File: src/rtl/gray_pkg.sv
// Shared types and Gray/binary conversion helpers for the Gray-count receiver.
// Conversions operate on a fixed maximum width; narrower values are zero-extended.
package gray_pkg;

    localparam int GRAY_MAX_W = 32;

    typedef enum logic {
        FILL = 1'b0,
        RUN  = 1'b1
    } rx_state_t;

    function automatic logic [GRAY_MAX_W-1:0] bin2gray(input logic [GRAY_MAX_W-1:0] b);
        return b ^ (b >> 1);
    endfunction

    // Leading zeros leave the prefix XOR unchanged, so this works for any width up to the maximum.
    function automatic logic [GRAY_MAX_W-1:0] gray2bin(input logic [GRAY_MAX_W-1:0] g);
        logic [GRAY_MAX_W-1:0] b;
        b[GRAY_MAX_W-1] = g[GRAY_MAX_W-1];
        for (int i = GRAY_MAX_W-2; i >= 0; i--) begin
            b[i] = b[i+1] ^ g[i];
        end
        return b;
    endfunction

endpackage

File: src/rtl/sync_ff.sv
// Multi-flop clock-domain-crossing synchronizer for a Gray-coded bus.
// Kept as its own module so CDC timing constraints can target its instance.
module sync_ff #(
    parameter int W      = 8,
    parameter int STAGES = 2
) (
    input  logic         clk,
    input  logic         rst,
    input  logic [W-1:0] d,
    output logic [W-1:0] q
);

    logic [W-1:0] stage_q [STAGES];

    always_ff @(posedge clk) begin
        if (rst) begin
            for (int i = 0; i < STAGES; i++) begin
                stage_q[i] <= '0;
            end
        end else begin
            stage_q[0] <= d;
            for (int i = 1; i < STAGES; i++) begin
                stage_q[i] <= stage_q[i-1];
            end
        end
    end

    assign q = stage_q[STAGES-1];

endmodule

File: src/rtl/gray_cnt_rx.sv
// Receives a Gray-coded count from a foreign clock domain and turns each count
// step into one event, handed out through a valid/ready interface with a saturating backlog.
module gray_cnt_rx
    import gray_pkg::*;
#(
    parameter int W           = 8,
    parameter int SYNC_STAGES = 2
) (
    input  logic         clk,
    input  logic         rst,
    input  logic [W-1:0] gray_in,
    input  logic         ev_ready,
    input  logic         clr_ovf,
    output logic         ev_valid,
    output logic [W-1:0] cnt_out,
    output logic [W-1:0] pending,
    output logic         ovf
);

    logic [W-1:0] sync_q;
    logic [W-1:0] bin;
    logic [W-1:0] delta;
    logic [W:0]   pend_sum;
    logic         sat;
    logic         consume;

    rx_state_t    state_q, state_d;
    logic [2:0]   fill_q, fill_d;
    logic         fill_done;
    logic         run_en;
    logic [W-1:0] cnt_q;
    logic [W-1:0] last_q, last_d;
    logic [W-1:0] pend_q, pend_d;
    logic         ovf_q, ovf_d;

    sync_ff #(
        .W      (W),
        .STAGES (SYNC_STAGES)
    ) u_sync (
        .clk (clk),
        .rst (rst),
        .d   (gray_in),
        .q   (sync_q)
    );

    assign bin       = W'(gray2bin(GRAY_MAX_W'(sync_q)));
    assign fill_done = (fill_q == 3'(SYNC_STAGES));

    // Modular subtraction absorbs source wrap-around; bit W of the sum flags saturation.
    assign delta    = bin - last_q;
    assign consume  = ev_valid & ev_ready;
    assign pend_sum = {1'b0, pend_q} + {1'b0, delta} - (W+1)'(consume);
    assign sat      = pend_sum[W];

    always_ff @(posedge clk) begin
        if (rst) begin
            state_q <= FILL;
        end else begin
            state_q <= state_d;
        end
    end

    always_comb begin
        state_d = state_q;
        case (state_q)
            FILL:    if (fill_done) state_d = RUN;
            RUN:     state_d = RUN;
            default: state_d = FILL;
        endcase
    end

    always_comb begin
        run_en   = (state_q == RUN);
        ev_valid = (state_q == RUN) && (pend_q != '0);
    end

    always_comb begin
        fill_d = fill_q;
        last_d = last_q;
        pend_d = pend_q;
        ovf_d  = ovf_q & ~clr_ovf;
        if (!run_en) begin
            if (!fill_done) begin
                fill_d = 3'(fill_q + 3'd1);
            end else begin
                last_d = bin;
            end
        end else begin
            last_d = bin;
            pend_d = sat ? '1 : pend_sum[W-1:0];
            // A new overflow outranks a simultaneous clear.
            if (sat) ovf_d = 1'b1;
        end
    end

    always_ff @(posedge clk) begin
        if (rst) begin
            fill_q <= '0;
            cnt_q  <= '0;
            last_q <= '0;
            pend_q <= '0;
            ovf_q  <= 1'b0;
        end else begin
            fill_q <= fill_d;
            cnt_q  <= bin;
            last_q <= last_d;
            pend_q <= pend_d;
            ovf_q  <= ovf_d;
        end
    end

    assign cnt_out = cnt_q;
    assign pending = pend_q;
    assign ovf     = ovf_q;

endmodule

File: config.mk
export PLATFORM = ihp-sg13g2
export DESIGN_NAME = gray_cnt_rx
export DESIGN_NICKNAME = d
export VERILOG_FILES = /design/src/rtl/gray_pkg.sv /design/src/rtl/sync_ff.sv /design/src/rtl/gray_cnt_rx.sv
export SDC_FILE = /design/constraint.sdc
export NUM_CORES = 1
export LEC_CHECK = 0
export ABC_AREA = 0
export ABC_CLOCK_PERIOD_IN_PS = 7000
export BUFFER_PORTS_ARGS = -buffer_cell sg13g2_buf_2
export CORE_MARGIN = 22
export CORE_UTILIZATION = 41
export CTS_CLUSTER_DIAMETER = 40
export DETAILED_ROUTE_END_ITERATION = 10
export PLACE_DENSITY_LB_ADDON = 0.1
export SYNTH_ARGS = -nofsm -noshare
export SYNTH_HDL_FRONTEND = slang
export SYNTH_SLANG_ARGS = --single-unit
File: constraint.sdc
create_clock -name clk -period 7 [get_ports clk]
set_input_delay 1.4 -clock clk [delete_from_list [all_inputs] [get_ports clk]]
set_output_delay 1.4 -clock clk [all_outputs]
set_load 0.005 [all_outputs]
==> results of run 1 <==
[state kept, by name, summed over array words and instances, names as in the netlist]
name and flops:
ovf 1, pending 8, last_q 8, fill_q 3
run_en 1, cnt_out 8, u_sync.stage_q 16
[worst register-to-register path, stage delays in order (launching register included)]
cell,delay [ps]
sg13g2_dfrbpq_1,290
sg13g2_xnor2_1,220
sg13g2_xnor2_1,350
sg13g2_xnor2_1,390
sg13g2_a21o_1,290
sg13g2_nor4_2,90
sg13g2_nor4_2,250
sg13g2_nand2_1,100
sg13g2_a221oi_1,420
sg13g2_nand4_1,280
sg13g2_a221oi_1,290
sg13g2_nor2_1,180
sg13g2_a221oi_1,160
[cell families (layout without fill, tap and decap cells)]
logic type / Yosys count / in the layout / synth area share (%)
AOI/OAI and AO/OA: 76 / 76 / 14.6
and+or+nand+nor: 164 / 164 / 26.7
DFF: 45 / 45 / 40.0
buffers and inverters: 34 / 73 / 4.71
muxes: 6 / 6 / 1.98
other: 1 / 45 / 0.132
xor gates and xnor gates: 45 / 45 / 11.9
[per-stage QoR]
stage | utilization [%] | instance area, µm² | hold WS [ps] | total power, µW
2_1_floorplan | - | 5830 | 246 | 821
3_3_place_gp | 46.0 | 6040 | 247 | 920
4_1_cts | 47.1 | 6180 | 249 | 1040
5_1_grt | 47.1 | 6180 | 258 | 1110
6_report | 47.1 | 6180 | 251 | 1030
3_5_place_dp | 46.0 | 6040 | 249 | 926
[per-layer routing]
layer	vias to the layer above	part of all wire (%)
Metal5	-	0
Metal4	0	3.4
Metal3	50	43
Metal2	1144	54
Metal1	1457	-
[path summary, 6_finish.rpt]
check	start	to	slack, ps	depth (start not counted)
max	u_sync.stage_q[0][15]	pending[1]	3550	12
min	u_sync.stage_q[0][5]	u_sync.stage_q[0][13]	250	1
max reg2reg	u_sync.stage_q[0][15]	pending[1]	3550	12
min reg2reg	u_sync.stage_q[0][5]	u_sync.stage_q[0][13]	250	1
[final cells by class]
class                           count  area, µm²  area share [%]
Timing Repair Buffer               47        394            6.37
Clock inverter                      3       16.3           0.264
Inverter                           14       76.2            1.23
Tie cell                           45        327            5.28
Clock buffer                        9        131            2.11
Multi-Input combinational cell    291       3040            49.1
Sequential cell                    45       2200            35.7
[layout by cell type, fill, tap and decap left out, types with 6 or more instances in the layout]
cell type / synthesis / final
sg13g2_a21oi_1: 27 / 27
sg13g2_a221oi_1: 17 / 17
sg13g2_a22oi_1: 6 / 6
sg13g2_and2_1: 7 / 7
sg13g2_buf_1: 15 / 18
sg13g2_buf_2: 3 / 29
sg13g2_buf_4: 0 / 9
sg13g2_dfrbpq_1: 45 / 45
sg13g2_inv_1: 14 / 17
sg13g2_mux2_1: 6 / 6
sg13g2_nand2_1: 17 / 17
sg13g2_nand2b_1: 11 / 11
sg13g2_nand3_1: 15 / 15
sg13g2_nand4_1: 8 / 8
sg13g2_nor2_1: 49 / 49
sg13g2_nor2b_1: 21 / 21
sg13g2_nor3_1: 12 / 12
sg13g2_nor4_1: 9 / 9
sg13g2_o21ai_1: 23 / 23
sg13g2_tiehi: 1 / 45
sg13g2_xnor2_1: 35 / 35
sg13g2_xor2_1: 10 / 10
[power breakdown]
part	total (µW)	switching [µW]	internal, µW
Sequential	437	31.4	405
Clock	107	57.9	48.6
Combinational	483	281	202
Total	1030	370	656
==> impl_metrics.yaml, run 1 <==
floorplanning:
  starting_density_of_the_core_pct: 42.0
  fp.coreArea_mm2: 0.0131
  die_y_um: 160
  rows: 30
  floorplan.tapcells: 0
  io-pin-count: 30
  die_area_mm2: 0.0256
  die_outline_width_um: 160
cts:
  clk_transition_reported_paths_ps: 50
  cts-htree-levels: 3
  tritoncts: "done"
  cts_root_cell: "sg13g2_buf_4"
  cts_resized: 0
  holdBufCountCts: 0
  clock_sinks: 45
  cts_inserted_buffers: 9
  post-cts-setup-buffers: 0
  clock_latency_ps: 230
  cts_max_path_buffers: 2
critical_path:
  slowest_stage: "sg13g2_a221oi_1"
  critPathRequiredTime_ps: 7090
  crit_path_class: "flip-flop to flip-flop"
  critPathMaxFanout: 8
  worstSetupStartpointType: "flip-flop"
  cp_top_family: "compound AO/OA/AOI/OAI gates"
  critPathBufInv: 0
  path_cells: "xnor2_1 > xnor2_1 > xnor2_1 > a21o_1 > nor4_2 > nor4_2 > nand2_1 > a221oi_1 > nand4_1 > a221oi_1 > nor2_1 > a221oi_1"
  delay_contributed_by_the_slowest_stage_of_the_critical_path_ps: 420
  data_arrival_time_at_the_worst_slack_endpoint_ps: 3550
  endpoint_kind: "flip-flop"
sta:
  rsz0062_at_grt: "no"
  tightestPinTransition_ps: 475
  max_freq_ghz: 0.290
  relative_slew_slack_pct: 81.1
  fin_tns_setup_ps: 0
  final_period_utilization_pct: 49.3
  drv_slew: 0
  setup_viols_final: 0
  worst_slack_ps: 3550
  timing.final.crit_period_ps: 3450
  report.final.hold_viol_count: 0
  fin_worst_skew_ps: 10.1
  pins_over_their_fanout_limit: 0
drt:
  dr_wl_metal3_um: 4080
  routed-wl-metal4_um: 328
  drt-initial-drc-count: 115
  drt.antenna.violating_nets: 0
  vias: 2651
  detail_route.wirelength.metal2_um: 5180
  wire_per_inst_um: 21.1
  remaining_drc_errors: 0
  postRouteWirelength_um: 9590
  vias_per_cell: 5.84
  drt_pre_antenna_iters: 4
synth:
  netlist-cell-type-count: 31
  synth.largest_area_cell: "sg13g2_dfrbpq_1"
  synth-seq-cells: 45
  synth_warnings: 1
  dominantRegCellSynth: "sg13g2_dfrbpq_1"
  synth_common_cells: "49 x sg13g2_nor2_1, 45 x sg13g2_dfrbpq_1, 35 x sg13g2_xnor2_1"
  synth_area_per_cell_um2: 14.8
  synthMostInstantiatedCell: "sg13g2_nor2_1"
  synthesis.instances: 371
  mappedNetlistArea_mm2: 0.00551
  top_cells_by_area_synth: "sg13g2_dfrbpq_1 40%, sg13g2_xnor2_1 9.2%, sg13g2_nor2_1 6.5%"
  synth_sequential_area_ratio_pct: 40.0
  synth_top_area_share_pct: 40.0
global_routing:
  most_crowded_layer_gr: "Metal2"
  gr-usage-all-layers_pct: 5.31
  antenna_found_initial: 0
  groute.layer.metal2.usage_pct: 14.0
  first_global_vias: 2606
  gr-usage-metal4_pct: 0
  grt-ovfl-total: 0
  grt_start_max_net_pins: 9
  grt_util_metal3_pct: 7.93
  grt_first_pass_wirelength_um: 15700
finish:
  layout.filler_cells: 803
  layout.cells.non_filler: 454
  n_antenna_cell: 0
  layout.nets: 465
  drive_gt1_share_pct: 9.25
  syn_to_final_growth_pct: 12.3
place:
  buffers_added_on_ports: 29
  dp.cells: 442
  routabilityCongestion: 0.489
  place_worst_setup_slack_ps: 3500
  detailed_place_hpwl_um: 7590
hold_path:
  timing.hold.worst.class: "flip-flop to flip-flop"
status:
  outcome: "finished, final reports clean"
pwr:
  total_leakage_power_uw: 0.454
  vdd.ir_drop.worst_uv: 5920
  power.density_mw_per_mm2: 166
job:
  drv.max_cap_violation_count: 0
(Power assumes the default switching activity.)
==> run 2: changes to the inputs <==
--- a/config.mk
+++ b/config.mk
@@ -6,7 +6,7 @@
 export NUM_CORES = 1
 export LEC_CHECK = 0
 export ABC_AREA = 0
-export ABC_CLOCK_PERIOD_IN_PS = 7000
+export ABC_CLOCK_PERIOD_IN_PS = 3500
 export BUFFER_PORTS_ARGS = -buffer_cell sg13g2_buf_2
 export CORE_MARGIN = 22
 export CORE_UTILIZATION = 41
==> constraint.sdc (replaced) <==
create_clock -name clk -period 3.5 [get_ports clk]
set_input_delay 0.7 -clock clk [delete_from_list [all_inputs] [get_ports clk]]
set_output_delay 0.7 -clock clk [all_outputs]
set_load 0.005 [all_outputs]
==> run 2 against run 1 <==
Clock skew down 0.75 ps. Sequential cell count unchanged. Sequential power up 100%. Maximum frequency up 11%. Sequential share of layout area down 0.22 points. Core utilization up 0.29 points. Critical path depth up 1. Worst setup slack worse by 3200 ps. Largest power group unchanged. Critical path type unchanged.
==> impl_metrics.yaml, run 2 (synthesized netlist as in run 1, its figures left out) <==
critical_path:
  path_cells: "xnor2_1 > xnor2_1 > mux2_1 > nor4_1 > nand3_1 > a221oi_1 > nor4_1 > a221oi_1 > buf_1 > a221oi_1 > a221oi_1 > nor2_1 > a221oi_1"
  critPathRequiredTime_ps: 3590
  worstSetupPathDepth: 13
  r2r.worst_path.cells: 13
  slowest_stage: "sg13g2_xnor2_1"
  cpMostUsedCell: "sg13g2_a221oi_1"
  endpoint_kind: "flip-flop"
  critPathMaxFanout: 7
  crit_path_class: "flip-flop to flip-flop"
  critPathBufInv: 1
  worstSetupStartpointType: "flip-flop"
  cp_top_family: "compound AO/OA/AOI/OAI gates"
  delay_contributed_by_the_slowest_stage_of_the_critical_path_ps: 330
  data_arrival_time_at_the_worst_slack_endpoint_ps: 3200
place:
  dp.cells: 445
  routabilityCongestion: 0.489
  detailed_place_hpwl_um: 7830
  buffers_added_on_ports: 29
pwr:
  power_frac_clock_pct: 10.3
  vdd.ir_drop.worst_uv: 2590
  power.density_mw_per_mm2: 334
  seq_power_share_pct: 42.1
  power.switching_fraction_pct: 36.4
  switching_power_uw: 757
  internal_power_uw: 1320
  total_leakage_power_uw: 0.449
  combinationalPowerShare_pct: 47.5
global_routing:
  antenna_found_initial: 0
  gr-usage-all-layers_pct: 5.46
  first_global_vias: 2580
  grt_start_max_net_pins: 9
  grt-ovfl-total: 0
  grt_first_pass_wirelength_um: 16000
drt:
  drt-initial-drc-count: 135
  remaining_drc_errors: 0
  drt_pre_antenna_iters: 4
  drt.antenna.violating_nets: 0
  vias_per_cell: 5.88
  wire_per_inst_um: 21.7
  postRouteWirelength_um: 9950
  vias: 2698
finish:
  n_antenna_cell: 0
  registers.top_by_ff_count: "u_sync.stage_q"
  layout.cells.non_filler: 459
  layout.nets: 470
  syn_to_final_growth_pct: 13.0
  utilization_pct: 47.4
  layout_commonest_cell: "sg13g2_nor2_1"
  drive_gt1_share_pct: 9.37
  most-common-layout-cells: "49 x sg13g2_nor2_1, 45 x sg13g2_dfrbpq_1, 45 x sg13g2_tiehi"
  largest_reg_flops: 16
sta:
  timing.final.crit_period_ps: 3110
  drv_slew: 0
  max_freq_ghz: 0.322
  rsz0062_at_grt: "no"
  fin_worst_skew_ps: 9.32
  report.final.hold_viol_count: 0
  relative_slew_slack_pct: 84.9
  tightestPinTransition_ps: 379
  pins_over_their_fanout_limit: 0
  fin_tns_setup_ps: 0
  whs_ps: 258
  final_period_utilization_pct: 88.8
  setup_viols_final: 0
cts:
  cts-htree-levels: 3
  clock_sinks: 45
  tritoncts: "done"
  clock_latency_ps: 240
  clk_transition_reported_paths_ps: 50
  cts_inserted_buffers: 9
  cts_max_path_buffers: 2
  cts_root_cell: "sg13g2_buf_4"
  cts_resized: 0
floorplanning:
  io-pin-count: 30
  floorplan.tapcells: 0
  die_outline_width_um: 160
  starting_density_of_the_core_pct: 42.0
  rows: 30
  die_y_um: 160
  fp.coreArea_mm2: 0.0131
  die_area_mm2: 0.0256
status:
  outcome: "finished, final reports clean"
job:
  drv.max_cap_violation_count: 0
hold_path:
  timing.hold.worst.class: "flip-flop to flip-flop"
  hold_path_depth: 1
[run 2: cell types whose count changed in the layout (fill, tap and decap cells not counted), sizes merged]
| cell | previous run | this run |
|---|---|---|
| buf | 56 | 61 |
[run 2: metal layers]
| layer | part of all wire (%) | vias to the layer above | global-route usage [%] | wire length (µm) |
|---|---|---|---|---|
| Metal1 | - | 1462 | - | - |
| Metal2 | 55 | 1181 | 14.1 | 5500 |
| Metal3 | 42 | 53 | 8.39 | 4210 |
| Metal4 | 2.3 | 2 | 0 | 229 |
| Metal5 | 0.090 | - | 0 | 9 |
[run 2: layout make-up]
type | instances | area (µm²)
clock buffer | 9 | 131
fill | 811 | 6900
tie | 45 | 327
clock inverter | 3 | 16.3
sequential | 45 | 2200
inverter | 14 | 76.2
multi-input combinational | 291 | 3040
timing repair buffer | 52 | 432
[run 2: timing repair]
item | 4_1_cts | 5_1_grt
setup buffers | 0 | 2
hold buffers | 0 | 0
endpoints found under the setup margin | 0 | 4
[run 2: per-stage QoR]
step                      total power (µW)  worst slack [ps]  cell area (µm²)
after global placement                1850               374             6060
after detailed placement              1870               261             6060
after floorplan                       1640               862             5830
after CTS                             2080               241             6210
after global routing                  2230               123             6220
final                                 2080               391             6220
[run 2: final timing paths]
check                        start                    end  slack [ps]
max          u_sync.stage_q[0][15]             pending[0]         390
min           u_sync.stage_q[0][5]  u_sync.stage_q[0][13]         260
max reg2reg  u_sync.stage_q[0][15]             pending[0]         390
min reg2reg   u_sync.stage_q[0][5]  u_sync.stage_q[0][13]         260
[run 2: power by group through the flow]
stage / registers, µW / clock network [µW] / logic (µW)
after floorplan: 862 / 0 / 781
final: 876 / 215 / 988
after global placement: 886 / 0 / 963
after global routing: 888 / 246 / 1090
after CTS: 878 / 226 / 981
after detailed placement: 887 / 0 / 979
